This design was run with modified .lib files in place of the original ASAP7 PDK's. Gate delays, capacitances and power were changed (see the excerpt below), so these are not the results of the original ASAP7. The PDK's .lef, .gds and wire RC files are unchanged.

[src/rtl/spi_pkg.sv]
// Shared types and constants for the SPI slave: FSM state encoding, default
// frame width and the fill pattern sent when no TX data is waiting.
package spi_pkg;

  typedef enum logic {
    ST_IDLE  = 1'b0,
    ST_SHIFT = 1'b1
  } spi_state_e;

  localparam int unsigned SPI_DATA_W    = 8;
  localparam logic [7:0]  SPI_IDLE_FILL = 8'h00;

endpackage : spi_pkg

[src/rtl/spi_slave_fifo.sv]
// RX frame FIFO for the SPI slave (used when SPI_SLAVE_RXFIFO_EN is defined).
// Head entry is kept in an output register so rd_data is flop-driven.
module spi_slave_fifo #(
  parameter int unsigned DATA_W = 8,
  parameter int unsigned DEPTH  = 4
) (
  input  logic              clk,
  input  logic              rst_n,
  input  logic              push,
  input  logic [DATA_W-1:0] push_data,
  input  logic              pop,
  output logic [DATA_W-1:0] rd_data,
  output logic              rd_valid,
  output logic              overrun_c
);

  localparam int unsigned PTR_W = $clog2(DEPTH);
  localparam int unsigned CNT_W = PTR_W + 1;

  logic [DATA_W-1:0] mem [DEPTH];
  logic [PTR_W-1:0]  wr_ptr, rd_ptr, rd_ptr_next;
  logic [CNT_W-1:0]  count, count_next;
  logic [DATA_W-1:0] head_next;
  logic              full_c, pop_ok_c, wr_en_c;

  // A pop frees a slot in the same cycle, so push-on-full with pop is accepted
  always_comb begin
    full_c      = (count == CNT_W'(DEPTH));
    pop_ok_c    = pop && (count != '0);
    wr_en_c     = push && (!full_c || pop_ok_c);
    overrun_c   = push && full_c && !pop_ok_c;
    rd_ptr_next = pop_ok_c ? rd_ptr + PTR_W'(1) : rd_ptr;
    count_next  = count + CNT_W'(wr_en_c) - CNT_W'(pop_ok_c);
  end

  // Next head: bypass the write data when it lands in the slot being exposed
  always_comb begin
    head_next = rd_data;
    if (count_next != '0) begin
      if (wr_en_c && (wr_ptr == rd_ptr_next)) begin
        head_next = push_data;
      end else begin
        head_next = mem[rd_ptr_next];
      end
    end
  end

  always_ff @(posedge clk) begin
    if (wr_en_c) begin
      mem[wr_ptr] <= push_data;
    end
  end

  always_ff @(posedge clk) begin
    if (!rst_n) begin
      wr_ptr   <= '0;
      rd_ptr   <= '0;
      count    <= '0;
      rd_data  <= '0;
      rd_valid <= 1'b0;
    end else begin
      if (wr_en_c) begin
        wr_ptr <= wr_ptr + PTR_W'(1);
      end
      rd_ptr   <= rd_ptr_next;
      count    <= count_next;
      rd_data  <= head_next;
      rd_valid <= (count_next != '0);
    end
  end

endmodule : spi_slave_fifo

[src/rtl/spi_slave.sv]
// SPI mode-0 slave with TX holding register and RX buffering in the hclk domain.
// Define SPI_SLAVE_RXFIFO_EN to buffer RX in an RX_DEPTH-entry FIFO instead of one register.
module spi_slave
  import spi_pkg::*;
#(
  parameter int unsigned DATA_W   = SPI_DATA_W,
  parameter int unsigned RX_DEPTH = 4
) (
  input  logic              hclk,
  input  logic              hresetn,
  input  logic              spi_clk,
  input  logic              spi_nss,
  input  logic              spi_mosi,
  output logic              spi_miso,
  input  logic [DATA_W-1:0] tx_data_i,
  input  logic              tx_valid_i,
  output logic              tx_ready_o,
  output logic [DATA_W-1:0] rx_data_o,
  output logic              rx_valid_o,
  input  logic              rx_ready_i,
  output logic              rx_overrun_o,
  input  logic              rx_overrun_clr_i,
  output logic              busy_o
);

  localparam int unsigned CNT_W = (DATA_W > 1) ? $clog2(DATA_W) : 1;

  if ((RX_DEPTH < 2) || ((RX_DEPTH & (RX_DEPTH - 1)) != 0)) begin : g_bad_rx_depth
    $error("spi_slave: RX_DEPTH must be a power of two >= 2");
  end

  logic [1:0]        clk_sync, nss_sync, mosi_sync;
  logic              clk_q, nss_q;
  logic              clk_s, nss_s, mosi_s;
  logic              clk_rise_c, clk_fall_c, nss_fall_c;

  spi_state_e        state, state_next;
  logic [CNT_W-1:0]  bit_cnt;
  logic [DATA_W-1:0] rx_sr, tx_sr, tx_sr_next, tx_hold, rx_word_c;
  logic              last_bit_c, load_c, sample_c, shift_c, abort_c;
  logic              push_c, pop_c, ovr_set_c;

  // Synchronizers reset to bus-idle levels so no spurious edge follows reset
  always_ff @(posedge hclk) begin
    if (!hresetn) begin
      clk_sync  <= 2'b00;
      nss_sync  <= 2'b11;
      mosi_sync <= 2'b00;
      clk_q     <= 1'b0;
      nss_q     <= 1'b1;
    end else begin
      clk_sync  <= {clk_sync[0], spi_clk};
      nss_sync  <= {nss_sync[0], spi_nss};
      mosi_sync <= {mosi_sync[0], spi_mosi};
      clk_q     <= clk_sync[1];
      nss_q     <= nss_sync[1];
    end
  end

  always_comb begin
    clk_s      = clk_sync[1];
    nss_s      = nss_sync[1];
    mosi_s     = mosi_sync[1];
    clk_rise_c = clk_s && !clk_q;
    clk_fall_c = !clk_s && clk_q;
    nss_fall_c = !nss_s && nss_q;
    last_bit_c = (bit_cnt == CNT_W'(DATA_W - 1));
    rx_word_c  = DATA_W'({rx_sr, mosi_s});
    pop_c      = rx_valid_o && rx_ready_i;
  end

  always_ff @(posedge hclk) begin
    if (!hresetn) begin
      state <= ST_IDLE;
    end else begin
      state <= state_next;
    end
  end

  // No shift on the falling edge right after a frame boundary: the freshly
  // loaded MSB must stay on MISO for the next frame's first bit
  always_comb begin
    state_next = state;
    load_c     = 1'b0;
    sample_c   = 1'b0;
    shift_c    = 1'b0;
    abort_c    = 1'b0;
    push_c     = 1'b0;
    unique case (state)
      ST_IDLE: begin
        if (nss_fall_c) begin
          state_next = ST_SHIFT;
          load_c     = 1'b1;
        end
      end
      ST_SHIFT: begin
        if (nss_s) begin
          state_next = ST_IDLE;
          abort_c    = 1'b1;
        end else begin
          sample_c = clk_rise_c;
          shift_c  = clk_fall_c && (bit_cnt != '0);
          push_c   = clk_rise_c && last_bit_c;
          load_c   = clk_rise_c && last_bit_c;
        end
      end
      default: state_next = ST_IDLE;
    endcase
  end

  always_comb begin
    tx_sr_next = tx_sr;
    if (load_c) begin
      tx_sr_next = tx_ready_o ? DATA_W'(SPI_IDLE_FILL) : tx_hold;
    end else if (shift_c) begin
      tx_sr_next = tx_sr << 1;
    end
  end

  always_ff @(posedge hclk) begin
    if (!hresetn) begin
      bit_cnt    <= '0;
      rx_sr      <= '0;
      tx_sr      <= '0;
      tx_hold    <= '0;
      tx_ready_o <= 1'b1;
      spi_miso   <= 1'b0;
      busy_o     <= 1'b0;
    end else begin
      if (abort_c) begin
        bit_cnt <= '0;
      end else if (sample_c) begin
        bit_cnt <= last_bit_c ? '0 : bit_cnt + CNT_W'(1);
      end
      if (sample_c) begin
        rx_sr <= rx_word_c;
      end
      tx_sr    <= tx_sr_next;
      spi_miso <= (state_next == ST_SHIFT) ? tx_sr_next[DATA_W-1] : 1'b0;
      busy_o   <= (state_next == ST_SHIFT);
      // Holding register: drained by a frame load, refilled by the host
      if (load_c && !tx_ready_o) begin
        tx_ready_o <= 1'b1;
      end else if (tx_valid_i && tx_ready_o) begin
        tx_hold    <= tx_data_i;
        tx_ready_o <= 1'b0;
      end
    end
  end

`ifdef SPI_SLAVE_RXFIFO_EN
  spi_slave_fifo #(
    .DATA_W (DATA_W),
    .DEPTH  (RX_DEPTH)
  ) u_rx_fifo (
    .clk       (hclk),
    .rst_n     (hresetn),
    .push      (push_c),
    .push_data (rx_word_c),
    .pop       (pop_c),
    .rd_data   (rx_data_o),
    .rd_valid  (rx_valid_o),
    .overrun_c (ovr_set_c)
  );
`else
  // Single RX register; a pop in the same cycle makes room for the push
  always_ff @(posedge hclk) begin
    if (!hresetn) begin
      rx_data_o  <= '0;
      rx_valid_o <= 1'b0;
    end else if (push_c && (!rx_valid_o || pop_c)) begin
      rx_data_o  <= rx_word_c;
      rx_valid_o <= 1'b1;
    end else if (pop_c) begin
      rx_valid_o <= 1'b0;
    end
  end

  assign ovr_set_c = push_c && rx_valid_o && !pop_c;
`endif

  // Sticky overrun flag; a new overrun beats a coincident clear
  always_ff @(posedge hclk) begin
    if (!hresetn) begin
      rx_overrun_o <= 1'b0;
    end else if (ovr_set_c) begin
      rx_overrun_o <= 1'b1;
    end else if (rx_overrun_clr_i) begin
      rx_overrun_o <= 1'b0;
    end
  end

endmodule : spi_slave

[config.mk]
export PLATFORM = asap7
export DESIGN_NAME = spi_slave
export DESIGN_NICKNAME = d
export VERILOG_FILES = /design/src/rtl/spi_pkg.sv /design/src/rtl/spi_slave_fifo.sv /design/src/rtl/spi_slave.sv
export SDC_FILE = /design/constraint.sdc
export NUM_CORES = 1
export LEC_CHECK = 0
export BUFFER_PORTS_ARGS = -buffer_cell BUFx4_ASAP7_75t_R
export CAP_MARGIN = 20
export CORE_MARGIN = 1
export CORE_UTILIZATION = 45
export CORNER = TC
export CTS_CLUSTER_SIZE = 30
export DETAILED_ROUTE_END_ITERATION = 8
export GPL_TIMING_DRIVEN = 0
export HOLD_SLACK_MARGIN = 8.0
export PLACE_DENSITY = 0.76
export SLEW_MARGIN = 0
export SYNTH_ARGS = -nofsm -noshare
export SYNTH_HDL_FRONTEND = slang
export SYNTH_SLANG_ARGS = --single-unit
export TC_NLDM_LIB_FILES = /design/modified/asap7sc7p5t_AO_RVT_TT_nldm_211120.lib /design/modified/asap7sc7p5t_INVBUF_RVT_TT_nldm_220122.lib /design/modified/asap7sc7p5t_OA_RVT_TT_nldm_211120.lib /design/modified/asap7sc7p5t_SIMPLE_RVT_TT_nldm_211120.lib /design/modified/asap7sc7p5t_SEQ_RVT_TT_nldm_220123.lib
export TNS_END_PERCENT = 5
[constraint.sdc]
# times in ps, capacitances in fF
create_clock -name hclk -period 885 [get_ports hclk]
set_clock_uncertainty 10 [all_clocks]
set_input_delay 177 -clock hclk [delete_from_list [all_inputs] [get_ports hclk]]
set_output_delay 177 -clock hclk [all_outputs]
set_load 1 [all_outputs]
[asap7_excerpts/config.mk]
# Some lines of asap7/config.mk
# A value set with ?= is a default, which the design's own settings replace.
export DONT_USE_CELLS          = *x1p*_ASAP7* *xp*_ASAP7*
export DONT_USE_CELLS          += SDF* ICG*
export IO_PLACER_H             ?= M4
export IO_PLACER_V             ?= M5
export PLACE_DENSITY ?= 0.60
export MIN_ROUTING_LAYER       ?= M2
export MIN_CLK_ROUTING_LAYER   ?= M4
export MAX_ROUTING_LAYER       ?= M7
[asap7_excerpts/tech.lef]
# Some lines of asap7/lef/asap7_tech_1x_201209.lef
LAYER M1
  TYPE ROUTING ;
  DIRECTION VERTICAL ;
  PITCH 0.036 ;
  WIDTH 0.018 ;
END M1
LAYER M2
  TYPE ROUTING ;
  DIRECTION HORIZONTAL ;
  WIDTH 0.018 ;
  PITCH 0.045 0.036 ;
END M2
LAYER M3
  TYPE ROUTING ;
  DIRECTION VERTICAL ;
  PITCH 0.036 ;
  WIDTH 0.018 ;
END M3
LAYER M4
  TYPE ROUTING ;
  DIRECTION HORIZONTAL ;
  PITCH 0.048 ;
  WIDTH 0.024 ;
END M4
LAYER M5
  TYPE ROUTING ;
  DIRECTION VERTICAL ;
  PITCH 0.048 ;
  WIDTH 0.024 ;
END M5
LAYER M6
  TYPE ROUTING ;
  DIRECTION HORIZONTAL ;
  PITCH 0.064 ;
  WIDTH 0.032 ;
END M6
LAYER M7
  TYPE ROUTING ;
  DIRECTION VERTICAL ;
  PITCH 0.064 ;
  WIDTH 0.032 ;
  TYPE ROUTING ;
  DIRECTION VERTICAL ;
END M7
# Some lines of asap7/lef/asap7sc7p5t_28_R_1x_220121a.lef
SITE asap7sc7p5t
  CLASS CORE ;
  SIZE 0.054 BY 0.270 ;
END asap7sc7p5t
[asap7_excerpts/setRC.tcl]
# Some lines of asap7/setRC.tcl
# Resistance in kohm and capacitance in fF, per um of wire. Final timing uses extracted values instead.
set_layer_rc -layer M2 -resistance 4.62311E-02 -capacitance 1.84542E-01
set_layer_rc -layer M3 -resistance 3.63251E-02 -capacitance 1.53955E-01
set_layer_rc -layer M4 -resistance 2.03083E-02 -capacitance 1.89434E-01
set_layer_rc -layer M5 -resistance 1.93005E-02 -capacitance 1.71593E-01
set_layer_rc -layer M6 -resistance 1.18619E-02 -capacitance 1.76146E-01
set_layer_rc -layer M7 -resistance 1.25311E-02 -capacitance 1.47030E-01
set_wire_rc -signal -resistance 3.23151E-02 -capacitance 1.73323E-01
set_wire_rc -clock -resistance 5.13971E-02 -capacitance 1.44549E-01
[asap7_excerpts/modified/cells.lib]
/* modified .lib: these are not the original PDK's values */
/* An excerpt, not the whole library; the values are the modified ones that the flow read. Cells:
   for some kinds of gate, the type with the most total area after synthesis of the first run. Some
   cells of the worst setup path after layout of the first run are included. Delay tables are given
   for some arcs of that path, cut to the rows and columns near its slews and loads. The other
   tables are samples, cut to their first index points. Units and nominal conditions, the same in
   each file, are given once. Other cells, attributes and tables are omitted. */
/* /design/modified/asap7sc7p5t_AO_RVT_TT_nldm_211120.lib (modified) */
library (asap7sc7p5t_AO_RVT_TT_nldm_211120) {
  delay_model : table_lookup;
  capacitive_load_unit (1,ff);
  leakage_power_unit : "1pW";
  time_unit : "1ps";
  voltage_unit : "1V";
  nom_voltage : 0.7;
  lu_table_template (delay_template_7x7_x1) {
    variable_1 : input_net_transition;
    variable_2 : total_output_net_capacitance;
  }
  cell (AO21x1_ASAP7_75t_R) {
    area : 0.08748;
    leakage_power () {
      value : 189.279;
    }
    pin (Y) {
      direction : output;
      function : "(A1 * A2) + (B)";
      max_capacitance : 46.08;
      timing () {
        related_pin : "A1";
        timing_sense : positive_unate;
        timing_type : combinational;
        cell_rise (delay_template_7x7_x1) {
          index_1 ("5, 10, 20");
          index_2 ("0.72, 1.44");
          values ( \
            "19.5211, 23.3525", \
            "20.8182, 24.6478", \
            "23.2008, 27.0345" \
          );
        }
      }
    }
    pin (A1) {
      direction : input;
      capacitance : 0.472621;
    }
    pin (A2) {
      direction : input;
      capacitance : 0.484517;
    }
    pin (B) {
      direction : input;
      capacitance : 0.485126;
    }
  }
}
/* /design/modified/asap7sc7p5t_INVBUF_RVT_TT_nldm_220122.lib (modified) */
library (asap7sc7p5t_INVBUF_RVT_TT_nldm_211120) {
  lu_table_template (delay_template_7x7_x1) {
    variable_1 : input_net_transition;
    variable_2 : total_output_net_capacitance;
  }
  power_lut_template (power_template_7x7_x1) {
    variable_1 : input_transition_time;
    variable_2 : total_output_net_capacitance;
  }
  cell (BUFx2_ASAP7_75t_R) {
    area : 0.0729;
    leakage_power () {
      value : 137.79;
    }
    pin (Y) {
      direction : output;
      function : "A";
      max_capacitance : 92.16;
      internal_power () {
        related_pin : "A";
        rise_power (power_template_7x7_x1) {
          index_1 ("5, 10, 20");
          index_2 ("1.44, 2.88");
          values ( \
            "0.0973241, 0.101978", \
            "0.0952829, 0.0995506", \
            "0.0910342, 0.0937586" \
          );
        }
      }
    }
    pin (A) {
      direction : input;
      capacitance : 0.539622;
    }
  }
  cell (BUFx4_ASAP7_75t_R) {
    area : 0.10206;
    pin (Y) {
      direction : output;
      function : "A";
      max_capacitance : 184.32;
      timing () {
        related_pin : "A";
        timing_sense : positive_unate;
        timing_type : combinational;
        cell_rise (delay_template_7x7_x1) {
          index_1 ("80, 160");
          index_2 ("2.88, 5.76");
          values ( \
            "84.0308, 91.3919", \
            "109.051, 117.058" \
          );
        }
      }
    }
    pin (A) {
      direction : input;
      capacitance : 0.544139;
    }
  }
  cell (INVx1_ASAP7_75t_R) {
    area : 0.04374;
    leakage_power () {
      value : 95.667;
    }
    pin (Y) {
      direction : output;
      function : "!A";
      max_capacitance : 46.08;
      timing () {
        related_pin : "A";
        timing_sense : negative_unate;
        timing_type : combinational;
        cell_rise (delay_template_7x7_x1) {
          index_1 ("10, 20, 40, 80");
          index_2 ("2.88, 5.76, 11.52");
          values ( \
            "22.1605, 36.7846, 65.8451", \
            "27.0907, 41.5456, 70.4535", \
            "36.1422, 51.1512, 80.0166", \
            "49.5881, 69.5291, 99.7801" \
          );
        }
      }
    }
    pin (A) {
      direction : input;
      capacitance : 0.471145;
    }
  }
}
/* /design/modified/asap7sc7p5t_OA_RVT_TT_nldm_211120.lib (modified) */
library (asap7sc7p5t_OA_RVT_TT_nldm_211120) {
  lu_table_template (delay_template_7x7_x1) {
    variable_1 : input_net_transition;
    variable_2 : total_output_net_capacitance;
  }
  power_lut_template (power_template_7x7_x1) {
    variable_1 : input_transition_time;
    variable_2 : total_output_net_capacitance;
  }
  cell (OA211x2_ASAP7_75t_R) {
    area : 0.11664;
    leakage_power () {
      value : 177.46;
    }
    pin (Y) {
      direction : output;
      function : "(A1 * B * C) + (A2 * B * C)";
      max_capacitance : 92.16;
      timing () {
        related_pin : "A1";
        timing_sense : positive_unate;
        timing_type : combinational;
        cell_rise (delay_template_7x7_x1) {
          index_1 ("5, 10");
          index_2 ("1.44, 2.88");
          values ( \
            "27.0912, 31.4026", \
            "28.5422, 32.859" \
          );
        }
      }
      internal_power () {
        related_pin : "C";
        when : "(!A1 * A2 * B)";
        rise_power (power_template_7x7_x1) {
          index_1 ("5, 10, 20");
          index_2 ("1.44, 2.88");
          values ( \
            "0.120418, 0.124373", \
            "0.119156, 0.123201", \
            "0.118258, 0.121992" \
          );
        }
      }
    }
    pin (A1) {
      direction : input;
      capacitance : 0.380712;
    }
    pin (A2) {
      direction : input;
      capacitance : 0.403188;
    }
    pin (B) {
      direction : input;
      capacitance : 0.307173;
    }
    pin (C) {
      direction : input;
      capacitance : 0.315474;
    }
  }
}
/* /design/modified/asap7sc7p5t_SIMPLE_RVT_TT_nldm_211120.lib (modified) */
library (asap7sc7p5t_SIMPLE_RVT_TT_nldm_211120) {
  lu_table_template (delay_template_7x7_x1) {
    variable_1 : input_net_transition;
    variable_2 : total_output_net_capacitance;
  }
  cell (AND3x1_ASAP7_75t_R) {
    area : 0.08748;
    leakage_power () {
      value : 102.775;
    }
    pin (Y) {
      direction : output;
      function : "(A * B * C)";
      max_capacitance : 46.08;
      timing () {
        related_pin : "A";
        timing_sense : positive_unate;
        timing_type : combinational;
        cell_rise (delay_template_7x7_x1) {
          index_1 ("5, 10, 20");
          index_2 ("0.72, 1.44, 2.88");
          values ( \
            "29.5693, 34.6756, 43.4082", \
            "31.3187, 36.4887, 45.1211", \
            "35.1879, 40.2093, 48.9267" \
          );
        }
      }
    }
    pin (A) {
      direction : input;
      capacitance : 0.430521;
    }
    pin (B) {
      direction : input;
      capacitance : 0.403701;
    }
    pin (C) {
      direction : input;
      capacitance : 0.403172;
    }
  }
  cell (NAND2x1_ASAP7_75t_R) {
    area : 0.08748;
    leakage_power () {
      value : 156.013;
    }
    pin (Y) {
      direction : output;
      function : "(!A) + (!B)";
      max_capacitance : 46.08;
      timing () {
        related_pin : "A";
        timing_sense : negative_unate;
        timing_type : combinational;
        cell_rise (delay_template_7x7_x1) {
          index_1 ("5, 10");
          index_2 ("0.72, 1.44, 2.88");
          values ( \
            "12.8676, 16.5432, 23.7123", \
            "14.9947, 18.791, 25.9361" \
          );
        }
      }
    }
    pin (A) {
      direction : input;
      capacitance : 0.861459;
    }
    pin (B) {
      direction : input;
      capacitance : 0.861588;
    }
  }
  cell (NOR2x1_ASAP7_75t_R) {
    area : 0.08748;
    leakage_power () {
      value : 75.4978;
    }
    pin (Y) {
      direction : output;
      function : "(!A * !B)";
      max_capacitance : 46.08;
      timing () {
        related_pin : "A";
        timing_sense : negative_unate;
        timing_type : combinational;
        cell_rise (delay_template_7x7_x1) {
          index_1 ("5, 10, 20");
          index_2 ("0.72, 1.44, 2.88");
          values ( \
            "17.1879, 22.3837, 32.6196", \
            "19.9724, 25.2093, 35.4984", \
            "24.3936, 30.2208, 40.5652" \
          );
        }
      }
    }
    pin (A) {
      direction : input;
      capacitance : 0.781061;
    }
    pin (B) {
      direction : input;
      capacitance : 0.7934;
    }
  }
  cell (OR3x1_ASAP7_75t_R) {
    area : 0.08748;
    leakage_power () {
      value : 85.9443;
    }
    pin (Y) {
      direction : output;
      function : "(A) + (B) + (C)";
      max_capacitance : 46.08;
      timing () {
        related_pin : "A";
        timing_sense : positive_unate;
        timing_type : combinational;
        cell_rise (delay_template_7x7_x1) {
          index_1 ("5, 10");
          index_2 ("0.72, 1.44");
          values ( \
            "22.751, 27.9841", \
            "25.6165, 30.8397" \
          );
        }
      }
    }
    pin (A) {
      direction : input;
      capacitance : 0.431802;
    }
    pin (B) {
      direction : input;
      capacitance : 0.403735;
    }
    pin (C) {
      direction : input;
      capacitance : 0.403944;
    }
  }
  cell (XOR2x2_ASAP7_75t_R) {
    area : 0.16038;
    leakage_power () {
      value : 275.189;
    }
    pin (Y) {
      direction : output;
      function : "(A * !B) + (!A * B)";
      max_capacitance : 92.16;
      timing () {
        related_pin : "A";
        timing_sense : positive_unate;
        timing_type : combinational;
        when : "!B";
        cell_rise (delay_template_7x7_x1) {
          index_1 ("5, 10");
          index_2 ("1.44, 2.88, 5.76");
          values ( \
            "22.6214, 26.4579, 33.033", \
            "23.806, 27.6399, 34.2149" \
          );
        }
      }
    }
    pin (A) {
      direction : input;
      capacitance : 0.828753;
    }
    pin (B) {
      direction : input;
      capacitance : 0.874828;
    }
  }
}
/* /design/modified/asap7sc7p5t_SEQ_RVT_TT_nldm_220123.lib (modified) */
library (asap7sc7p5t_SEQ_RVT_TT_nldm_220123) {
  lu_table_template (delay_template_7x7) {
    variable_1 : input_net_transition;
    variable_2 : total_output_net_capacitance;
  }
  power_lut_template (passive_power_template_7x1) {
    variable_1 : input_transition_time;
  }
  cell (DFFHQNx1_ASAP7_75t_R) {
    area : 0.2916;
    leakage_power () {
      value : 220.548;
    }
    pin (QN) {
      direction : output;
      function : "IQN";
      max_capacitance : 46.08;
      timing () {
        related_pin : "CLK";
        timing_sense : non_unate;
        timing_type : rising_edge;
        cell_fall (delay_template_7x7) {
          index_1 ("40, 80, 160");
          index_2 ("1.44, 2.88, 5.76");
          values ( \
            "66.7831, 75.8445, 89.3953", \
            "75.2159, 84.2823, 97.8413", \
            "86.5888, 95.6515, 109.211" \
          );
        }
      }
    }
    pin (CLK) {
      direction : input;
      capacitance : 0.526957;
      internal_power () {
        when : "(!D * !QN)";
        fall_power (passive_power_template_7x1) {
          index_1 ("5, 10, 20");
          values ( \
            "0.4935, 0.490548, 0.485475" \
          );
        }
      }
    }
    pin (D) {
      direction : input;
      capacitance : 0.620292;
    }
    ff (IQN,IQNN) {
      clocked_on : "CLK";
      next_state : "!D";
    }
  }
}
Results with the modified .lib:
# Use of the excerpt's cells after synthesis of the first run
synth_cells_by_type:
  columns: ["lib_cell", "n", "total_area_um2"]
  rows:
  - ["DFFHQNx1", 47, 13.705]
  - ["OA211x2", 23, 2.683]
  - ["BUFx2", 31, 2.260]
  - ["INVx1", 40, 1.750]
  - ["NAND2x1", 17, 1.487]
  - ["AO21x1", 16, 1.400]
  - ["AND3x1", 13, 1.137]
  - ["OR3x1", 11, 0.962]
  - ["NOR2x1", 4, 0.350]
  - ["XOR2x2", 1, 0.160]
  - ["other types (9)", 32, 3.485]
  - ["all cells", 235, 29.379]

# Cell delays on the worst setup path of the routed design of the first run
# Extracted parasitics: loads include the wires, and delays are computed at the effective capacitance, not at the whole load.
layout_path_start:
  path_type: "register to output"
  launch_clock_arrival_ps: 112.5
layout_path_arcs:
  columns: ["lib_cell", "pins", "edge_in_out", "wire_delay_in_ps", "input_transition_ps", "fanout", "load_fF", "cell_delay_ps", "out_arrival_ps"]
  rows:
  - ["DFFHQNx1", "CLK -> QN", "rise -> fall", 0.0, 80.8, 4, 2.01, 78.8, 191.3]
  - ["INVx1", "A -> Y", "fall -> rise", 0.1, 32.3, 10, 6.41, 50.2, 241.7]
  - ["BUFx4", "A -> Y", "rise -> rise", 1.1, 80.7, 1, 1.17, 79.9, 322.7]
layout_path_end:
  arrival_time_ps: 322.8
  required_ps: 698.0
  path_slack_ps: 375.2

Results with the modified .lib:
==> impl_metrics.csv, run 1 <==
group,metric,value,unit
outcome,run_status,"complete, no violations",
synthesis,synth.most_common_cell,"DFFHQNx1_ASAP7_75t_R",
route,detailroute.wirelength.m3,175,um
route,dr.first_iter.drc_count,38,
global_route,gr-total-overflow,0,
timing,worst-slew-pin-transition,111,ps
cts,cts.path.max_buffers,2,
floorplanning,start_util,46.6,%
power,intPower,0.0000646,W
worst_setup_path,critical_path.reg2reg.startpoint,"bit_cnt[0]$_SDFFE_PP0P_",
floorplanning,core-area,63.0,sq um
cts,ctsHoldBuffers,0,
cts,ctsHtreeMaxLevel,2,
cts,clock_tree.root_cell,"BUFx2_ASAP7_75t_R",
power,fraction_of_power_consumed_by_the_clock_network,30.3,%
floorplanning,pin_count,29,
cts,count_of_buffers_added_by_post_cts_timing_repair_for_setup,0,
timing,timing.slew.headroom,65.3,%
route,drtAntennaViolNets,0,
synthesis,synthesis.area,29.4,sq um
worst_setup_path,cp_slowest_cell,"BUFx4_ASAP7_75t_R",
cts,clock-sinks,47,
route,detail_route.vias_per_cell,5.63,
layout,antennaDiodeCount,0,
route,wl_m2,176,um
route,wire_per_inst,1.23,um
synthesis,synth_cell_type_count,19,
timing,final_setup_margin,375,ps
power,p_seq_share,61.9,%
worst_setup_path,timing.critical_path.from_type,"flop",
route,vias,1853,
floorplanning,fp-row-count,29,
synthesis,seq_area_frac_synth,46.7,%
layout,n_fill_cell,359,
synthesis,synth_area_leader_cell,"DFFHQNx1_ASAP7_75t_R",
synthesis,yosysWarnings,1,
global_route,grt_max_degree,15,
timing,total_neg_setup_slack,0,ps
timing,post-route-period-util,57.6,%
synthesis,yosys_register_bits,47,
layout,final_util,55.3,%
floorplanning,die_area,102,sq um
layout,finish.cell_count_without_fillers,329,
cts,clock_insertion_delay_at_the_later_pin_of_the_skew_report,115,ps
cts,cts_resized,0,
timing,maxClockFrequency,1.96,GHz
worst_hold_path,hold_path.startpoint,"nss_q$_SDFF_PN1_",
worst_setup_path,sequence_of_cells_on_the_critical_path,"INVx1 > BUFx4",
worst_setup_path,cp_max_fo,10,
run,drv.max_cap_violation_count,0,
worst_hold_path,holdCritPathClass,"flop to flop",
global_route,grt.total_usage,5.25,%
global_route,first_pass_grt_wire_length,680,um
synthesis,synth_top_cells_by_area,"DFFHQNx1_ASAP7_75t_R (47%), OA211x2_ASAP7_75t_R (9.1%), BUFx2_ASAP7_75t_R (7.7%)",
synthesis,synth_top_cells_by_count,"DFFHQNx1_ASAP7_75t_R (47), INVx1_ASAP7_75t_R (40), BUFx2_ASAP7_75t_R (31)",
cts,cts_made_buffers,5,
power,design_power_total,0.0000901,W
power,power_switching,0.0000255,W
floorplanning,die-width,10.1,um
power,pwr-share-comb,7.8,%
layout,drive_above_1_share,39.9,%
timing,final.min_clock_period,510,ps
worst_setup_path,slowest_delay,80,ps
layout,syn2layout_area_growth,18.6,%
cts,clk_pin_slew,85,ps
timing,final-hold-violation-count,0,
synthesis,async_reset_ff_share,0,%
power,leakagePower,39.1,nW
global_route,grt_pass1_vias,1721,
place,place.detailed.instances,321,
worst_setup_path,setup.worst_path.class,"flop to output pin",
place,buffer_ports.inserted,28,
synthesis,synth_top_flop_cell,"DFFHQNx1_ASAP7_75t_R",
power,pwr_density_cell,2590,mW/mm^2
synthesis,synth_largest_type_area_fraction,46.7,%
worst_setup_path,required_time_of_the_worst_setup_path,698,ps
route,firstDrtPassIters,2,
worst_setup_path,timing.critical_path.arrival,323,ps
synthesis,synthesized_nets,251,
timing,grt_setup_unrepaired,"no",
worst_setup_path,critical_path_end_type,"output pin",
cts,tritoncts,"done",
floorplanning,fp.dieH,10.1,um
route,m4RoutedLength,41,um
synthesis,mapped_cells,235,
route,final_routed_wirelength,404,um
timing,drv_slew,0,
layout,nets,286,
power,swShare,28.3,%
power,worst_ir_drop_vdd,0.669,mV
synthesis,synth.avg_cell_area,0.125,sq um
worst_setup_path,startpoint,"tx_ready_o$_SDFFE_PP1P_",
place,place_worst_setup_slack,400,ps
place,place.gp.congestion,0.501,
route,remaining_drc_errors,0,
place,detailed_place_hpwl,312,um
timing,setup-violations-final,0,
critical path: cells and delay by family (launching register included):
family                 cells  cell delay, ps
DFF                        1              79
buffers and inverters      2             130
per-stage QoR:
step	area [sq um]	hold WS (ps)
CTS	34.8	38.4
global route	34.8	42.6
detailed placement	33.9	41.9
floorplan	29.4	41.4
finish	34.8	36.3
global placement	33.9	41.6
flip-flops by register name, summed over array words and instances, names as in the netlist:
name          cells
rx_overrun_o      1
rx_data_o         8
mosi_sync         2
bit_cnt           3
clk_q             1
busy_o            1
tx_ready_o        1
clk_sync          2
tx_sr             8
rx_valid_o        1
nss_q             1
tx_hold           8
spi_miso          1
rx_sr             7
nss_sync          2
final timing paths:
| check | endpoint | slack, ps | cells after the start |
|---|---|---|---|
| hold reg to reg | busy_o$_SDFF_PN0_ | 36 | 1 |
| hold / removal | busy_o$_SDFF_PN0_ | 36 | 1 |
| setup / recovery | tx_ready_o | 375 | 2 |
| setup reg to reg | rx_data_o[6]$_SDFFE_PN0P_ | 414 | 7 |
power groups by stage:
stage | clock (W) | combinational, W | sequential, W
2_1_floorplan | 0 | 0.00000491 | 0.0000579
3_3_place_gp | 0 | 0.00000694 | 0.0000580
3_5_place_dp | 0 | 0.00000701 | 0.0000580
4_1_cts | 0.0000278 | 0.00000704 | 0.0000558
5_1_grt | 0.0000295 | 0.00000748 | 0.0000560
6_report | 0.0000273 | 0.00000700 | 0.0000558
layer usage:
| layer | share of wire (%) | track usage (%) | vias to the layer above |
|---|---|---|---|
| M1 | - | - | 823 |
| M2 | 44 | 11.5 | 944 |
| M3 | 43 | 9.54 | 72 |
| M4 | 10 | 3.08 | 14 |
| M5 | 2.7 | 1.73 | 0 |
| M6 | 0 | 0 | 0 |
| M7 | 0 | 0 | - |
cell usage in the layout, fill, tap and decap left out, drive strengths merged:
cell type  instances
BUF               70
DFFHQN            47
INV               40
OA211             23
NAND2             17
AO21              16
AND3              13
OR3               11
AND2               9
AO32               6
OA21               4
NOR2               4
OAI21              3
OR5                2
OR4                2
AOI21              1
AND4               1
XOR2               1
CKINVDC            1
cell type report:
type / count / area (sq um) / area share (%)
flip-flops and latches: 47 / 13.7 / 39.3
repair buffers: 28 / 2.86 / 8.20
multi-input cells: 113 / 11.1 / 31.8
clock buffers: 7 / 0.554 / 1.59
clock inverters: 1 / 0.350 / 1.00
well taps: 58 / 1.69 / 4.86
plain buffers: 35 / 2.84 / 8.16
inverters: 40 / 1.75 / 5.02
cells by family after synthesis:
logic type	share of synthesized area [%]
buffers and inverters	15.6
and+or+nand+nor	17.9
AOI/OAI and AO/OA	19.3
DFF	46.7
xor gates and xnor gates	0.546
(Power assumes the default switching activity.)
==> run 2: changes to the inputs <==
==> constraint.sdc (replaced) <==
# times in ps, capacitances in fF
create_clock -name hclk -period 500 [get_ports hclk]
set_clock_uncertainty 10 [all_clocks]
set_input_delay 100 -clock hclk [delete_from_list [all_inputs] [get_ports hclk]]
set_output_delay 100 -clock hclk [all_outputs]
set_load 1 [all_outputs]
Results with the modified .lib:
==> run 2 against run 1 <==
Final area increased by 0.84%. Routed wire length unchanged. Combinational power increased by 81%. Worst setup slack got worse by 350 ps. Highest routed layer unchanged. Hold slack got worse by 17 ps.
==> impl_metrics.csv, run 2 (synthesis gave the netlist of run 1 again) <==
group,metric,value,unit
place,detailed_place_hpwl,312,um
cts,tritoncts,"done",
layout,layout_commonest_cell,"DFFHQNx1_ASAP7_75t_R",
timing,total_neg_setup_slack,0,ps
place,buffer_ports.inserted,28,
route,final_routed_wirelength,404,um
timing,final.min_clock_period,472,ps
power,intPower,0.000114,W
route,vias,1878,
power,pwr-share-comb,8.0,%
cts,ctsHoldBuffers,2,
cts,ctsHtreeMaxLevel,2,
layout,largest_registers,"rx_data_o (8), tx_hold (8), tx_sr (8)",
outcome,run_status,"complete, no violations",
timing,fin_hold_ws,19.1,ps
worst_setup_path,timing.critical_path.arrival,576,ps
worst_setup_path,cp_slowest_cell,"OR5x1_ASAP7_75t_R",
cts,count_of_buffers_added_by_post_cts_timing_repair_for_setup,0,
cts,clock_insertion_delay_at_the_later_pin_of_the_skew_report,113,ps
cts,clock_tree.root_cell,"BUFx2_ASAP7_75t_R",
worst_setup_path,timing.critical_path.from_type,"flop",
cts,cts_made_buffers,5,
power,leakagePower,39.4,nW
global_route,first_pass_grt_wire_length,681,um
timing,setup-violations-final,0,
timing,final_setup_margin,28.1,ps
worst_setup_path,cp_max_fo,10,
floorplanning,pin_count,29,
timing,drv_slew,0,
route,remaining_drc_errors,0,
cts,cts.path.max_buffers,2,
route,firstDrtPassIters,3,
timing,worst-slew-pin-transition,111,ps
cts,clock-sinks,47,
worst_setup_path,required_time_of_the_worst_setup_path,604,ps
layout,nets,290,
place,place.detailed.instances,321,
power,p_seq_share,61.9,%
worst_setup_path,critical_path_end_type,"flop",
timing,timing.slew.headroom,65.4,%
global_route,grt.total_usage,5.25,%
place,place.gp.congestion,0.501,
global_route,grt_pass1_vias,1724,
worst_setup_path,sequence_of_cells_on_the_critical_path,"OR3x1 > OR5x1 > BUFx6f > BUFx6f > OR3x1 > OA211x2 > BUFx6f",
timing,maxClockFrequency,2.12,GHz
timing,final-hold-violation-count,0,
worst_hold_path,holdCritPathClass,"primary input to flop",
cts,cts_resized,0,
layout,finish.cell_count_without_fillers,333,
timing,post-route-period-util,94.4,%
floorplanning,core-area,63.0,sq um
power,worst_ir_drop_vdd,1.18,mV
global_route,gr-total-overflow,0,
global_route,grt_max_degree,15,
worst_setup_path,path_common_cell,"BUFx6f_ASAP7_75t_R",
layout,syn2layout_area_growth,19.6,%
floorplanning,die_area,102,sq um
route,dr.first_iter.drc_count,35,
place,place_worst_setup_slack,50.5,ps
route,detail_route.vias_per_cell,5.64,
power,fraction_of_power_consumed_by_the_clock_network,30.1,%
layout,commonest_cells_after_routing_fill_and_taps_aside,"DFFHQNx1_ASAP7_75t_R (47), BUFx2_ASAP7_75t_R (41), INVx1_ASAP7_75t_R (40)",
power,power_switching,0.0000451,W
floorplanning,start_util,46.6,%
floorplanning,fp-row-count,29,
floorplanning,fp.dieH,10.1,um
run,drv.max_cap_violation_count,0,
route,drtAntennaViolNets,0,
cts,clk_pin_slew,84,ps
worst_setup_path,slowest_delay,90,ps
worst_setup_path,critical-path-top-delay-family,"simple AND/OR/NAND/NOR gates",
layout,drive_above_1_share,40.7,%
timing,grt_setup_unrepaired,"no",
layout,antennaDiodeCount,0,
floorplanning,die-width,10.1,um
worst_setup_path,worst-path-buf-inv,3,
power,pwr_density_cell,4540,mW/mm^2
power,swShare,28.2,%
route,wire_per_inst,1.21,um
worst_setup_path,setup.worst_path.class,"flop to flop",
## run 2: cell types whose count changed in the layout (fill, tap and decap cells not counted)
cell | previous run | this run
BUFx2_ASAP7_75t_R | 37 | 41
## run 2: worst paths after layout
kind	startpoint	end	slack, ps	cells past startpoint
worst max-delay path	bit_cnt[0]$_SDFFE_PP0P_	rx_data_o[6]$_SDFFE_PN0P_	28	7
worst min-delay path	rx_overrun_clr_i	rx_overrun_o$_SDFFE_PN0P_	19	3
worst max register to register	bit_cnt[0]$_SDFFE_PP0P_	rx_data_o[6]$_SDFFE_PN0P_	28	7
worst min register to register	nss_q$_SDFF_PN1_	busy_o$_SDFF_PN0_	37	1
## run 2: routing by layer
layer | wire (um) | up-vias | share of wire [%] | GRT usage, %
M2 | 174 | 954 | 43 | 11.4
M5 | 11 | 0 | 2.7 | 1.73
M3 | 176 | 80 | 44 | 9.54
M6 | 0 | 0 | 0 | 0
M1 | - | 831 | - | -
M7 | 0 | - | 0 | 0
M4 | 41 | 13 | 10 | 3.12
## run 2: metrics by stage
stage	instance area (sq um)	util (%)	power, W
floorplan	29.4	-	0.000111
global placement	33.9	53.9	0.000115
detailed placement	33.9	53.9	0.000115
CTS	35.0	55.5	0.000161
global route	35.1	55.8	0.000165
finish	35.1	55.8	0.000160
## run 2: power by group through the flow
stage	clock network, W	registers (W)	logic, W
floorplan	0	0.000103	0.00000868
global route	0.0000523	0.0000991	0.0000136
CTS	0.0000492	0.0000988	0.0000126
finish	0.0000481	0.0000988	0.0000127
global placement	0	0.000103	0.0000123
detailed placement	0	0.000103	0.0000124
## run 2: tightest hold or removal path, stage by stage
cell,delay (ps)
BUFx4_ASAP7_75t_R,36
OAI21x1_ASAP7_75t_R,10
AND2x2_ASAP7_75t_R,25
## run 2: area by class of cell
cell class / count / area (sq um)
Timing Repair Buffer: 32 / 3.15
Fill cell: 359 / 27.9
Clock buffer: 7 / 0.554
Sequential cell: 47 / 13.7
Tap cell: 58 / 1.69
Clock inverter: 1 / 0.350
Multi-Input combinational cell: 113 / 11.1
Buffer: 35 / 2.84
Inverter: 40 / 1.75
==> run 3: changes to the inputs <==
==> constraint.sdc (replaced) <==
# times in ps, capacitances in fF
create_clock -name hclk -period 505 [get_ports hclk]
set_clock_uncertainty 10 [all_clocks]
set_input_delay 101 -clock hclk [delete_from_list [all_inputs] [get_ports hclk]]
set_output_delay 101 -clock hclk [all_outputs]
set_load 1 [all_outputs]
Results with the modified .lib:
==> run 3 against run 2 <==
Critical path depth stayed put. Sequential share of layout area increased by 0.16 points. Cell count down 0.60%. Utilization down 0.23 points. Power down 0.95%. Die area stayed put. Largest cell class unchanged. Final area down 0.42%.
==> impl_metrics.csv, run 3 (synthesis gave the netlist of run 1 again) <==
group,metric,value,unit
outcome,run_status,"complete, no violations",
power,leakagePower,39.2,nW
timing,total_neg_setup_slack,0,ps
global_route,grt_pass1_vias,1724,
route,route.top_layer_used,"M5",
layout,layout_commonest_cell,"DFFHQNx1_ASAP7_75t_R",
layout,largest_registers,"rx_data_o (8), tx_hold (8), tx_sr (8)",
cts,clock_insertion_delay_at_the_later_pin_of_the_skew_report,115,ps
power,worst_ir_drop_vdd,1.17,mV
layout,syn2layout_area_growth,19.1,%
floorplanning,pin_count,29,
floorplanning,die-width,10.1,um
floorplanning,core-area,63.0,sq um
route,final_routed_wirelength,403,um
floorplanning,fp-row-count,29,
worst_setup_path,timing.critical_path.from_type,"flop",
route,m4RoutedLength,40,um
power,pwr_density_cell,4520,mW/mm^2
worst_hold_path,hold_path.startpoint,"spi_mosi",
worst_setup_path,setup.worst_path.class,"flop to flop",
floorplanning,start_util,46.6,%
route,dr.first_iter.drc_count,28,
timing,fin_hold_ws,17.5,ps
timing,grt_setup_unrepaired,"no",
route,detail_route.vias_per_cell,5.62,
cts,clock-sinks,47,
route,detailroute.wirelength.m3,176,um
worst_setup_path,timing.critical_path.arrival,577,ps
timing,maxClockFrequency,2.12,GHz
worst_setup_path,sequence_of_cells_on_the_critical_path,"OR3x1 > OR5x1 > BUFx6f > BUFx6f > OR3x1 > OA211x2 > BUFx6f",
timing,final-hold-violation-count,0,
worst_setup_path,critical_path_end_type,"flop",
layout,drive_above_1_share,40.3,%
floorplanning,fp.dieH,10.1,um
worst_setup_path,critical_path.reg2reg.startpoint,"bit_cnt[0]$_SDFFE_PP0P_",
timing,post-route-period-util,93.6,%
cts,cts_made_buffers,5,
worst_setup_path,cp_max_fo,10,
place,buffer_ports.inserted,28,
layout,antennaDiodeCount,0,
global_route,first_pass_grt_wire_length,681,um
timing,drv_slew,0,
route,firstDrtPassIters,3,
route,vias,1860,
cts,tritoncts,"done",
worst_setup_path,path_common_cell,"BUFx6f_ASAP7_75t_R",
timing,worst-slew-pin-transition,111,ps
cts,cts_resized,0,
floorplanning,die_area,102,sq um
global_route,grt_max_degree,15,
worst_hold_path,holdCritPathClass,"primary input to flop",
route,wire_per_inst,1.22,um
place,place.gp.congestion,0.501,
worst_setup_path,startpoint,"bit_cnt[0]$_SDFFE_PP0P_",
timing,timing.slew.headroom,65.3,%
route,wl_m2,174,um
cts,clk_pin_slew,86,ps
cts,ctsHtreeMaxLevel,2,
worst_setup_path,worst-path-buf-inv,3,
global_route,grt.total_usage,5.25,%
timing,final.min_clock_period,473,ps
global_route,gr-total-overflow,0,
worst_setup_path,required_time_of_the_worst_setup_path,609,ps
route,drtAntennaViolNets,0,
worst_setup_path,critical-path-top-delay-family,"simple AND/OR/NAND/NOR gates",
layout,commonest_cells_after_routing_fill_and_taps_aside,"DFFHQNx1_ASAP7_75t_R (47), INVx1_ASAP7_75t_R (40), BUFx2_ASAP7_75t_R (39)",
cts,clock_tree.root_cell,"BUFx2_ASAP7_75t_R",
layout,n_fill_cell,358,
cts,cts.path.max_buffers,2,
route,remaining_drc_errors,0,
worst_setup_path,cp_slowest_cell,"OR5x1_ASAP7_75t_R",
run,drv.max_cap_violation_count,0,
place,detailed_place_hpwl,312,um
timing,setup-violations-final,0,
layout,nets,288,
worst_setup_path,slowest_delay,90,ps
[run 3: cell count changes in the layout (fill, tap and decap cells not counted), sizes merged]
cell / before / now
BUF: 74 / 72
[run 3: final cells by class]
cell class                      instances  area [sq um]  share of cell area [%]
Sequential cell                        47          13.7                    39.2
Tap cell                               58          1.69                    4.84
Buffer                                 35          2.84                    8.13
Timing Repair Buffer                   30          3.00                    8.59
Clock inverter                          1         0.350                    1.00
Inverter                               40          1.75                    5.00
Clock buffer                            7         0.554                    1.58
Multi-Input combinational cell        113          11.1                    31.7
[run 3: worst paths after layout]
kind / to / depth (start not counted) / slack, ps
worst min-delay path: mosi_sync[0]$_SDFF_PN0_ / 2 / 17
worst max-delay path: rx_data_o[6]$_SDFFE_PN0P_ / 7 / 32
worst max register to register: rx_data_o[6]$_SDFFE_PN0P_ / 7 / 32
worst min register to register: busy_o$_SDFF_PN0_ / 1 / 36
[run 3: per-stage QoR]
step | util [%] | area, sq um | setup slack [ps] | power, W | instances
final | 55.5 | 35.0 | 32.4 | 0.000158 | 331
after global routing | 55.5 | 35.0 | 21.6 | 0.000163 | 331
after CTS | 55.4 | 34.9 | 37.7 | 0.000159 | 330
after detailed placement | 53.9 | 33.9 | 55.5 | 0.000114 | 321
after global placement | 53.9 | 33.9 | 54.9 | 0.000114 | 321
after floorplan | - | 29.4 | 69.2 | 0.000110 | 235
[run 3: power by group]
group	leakage [nW]	internal [W]	switching (W)
combinational	28.4	0.00000619	0.00000619
clock	0.881	0.0000103	0.0000376
sequential	9.97	0.0000968	0.000000998
total	39.2	0.000113	0.0000448
[run 3: per-layer routing]
layer	GRT usage [%]	vias up
M1	-	827
M2	11.4	951
M3	9.54	70
M4	3.12	12
M5	1.73	0
M6	0	0
M7	0	-
[run 3: repair_timing]
action	in CTS	in global routing
setup endpoints to repair	0	0
hold buffers	1	1
hold endpoints to repair	1	1
setup buffers	0	0
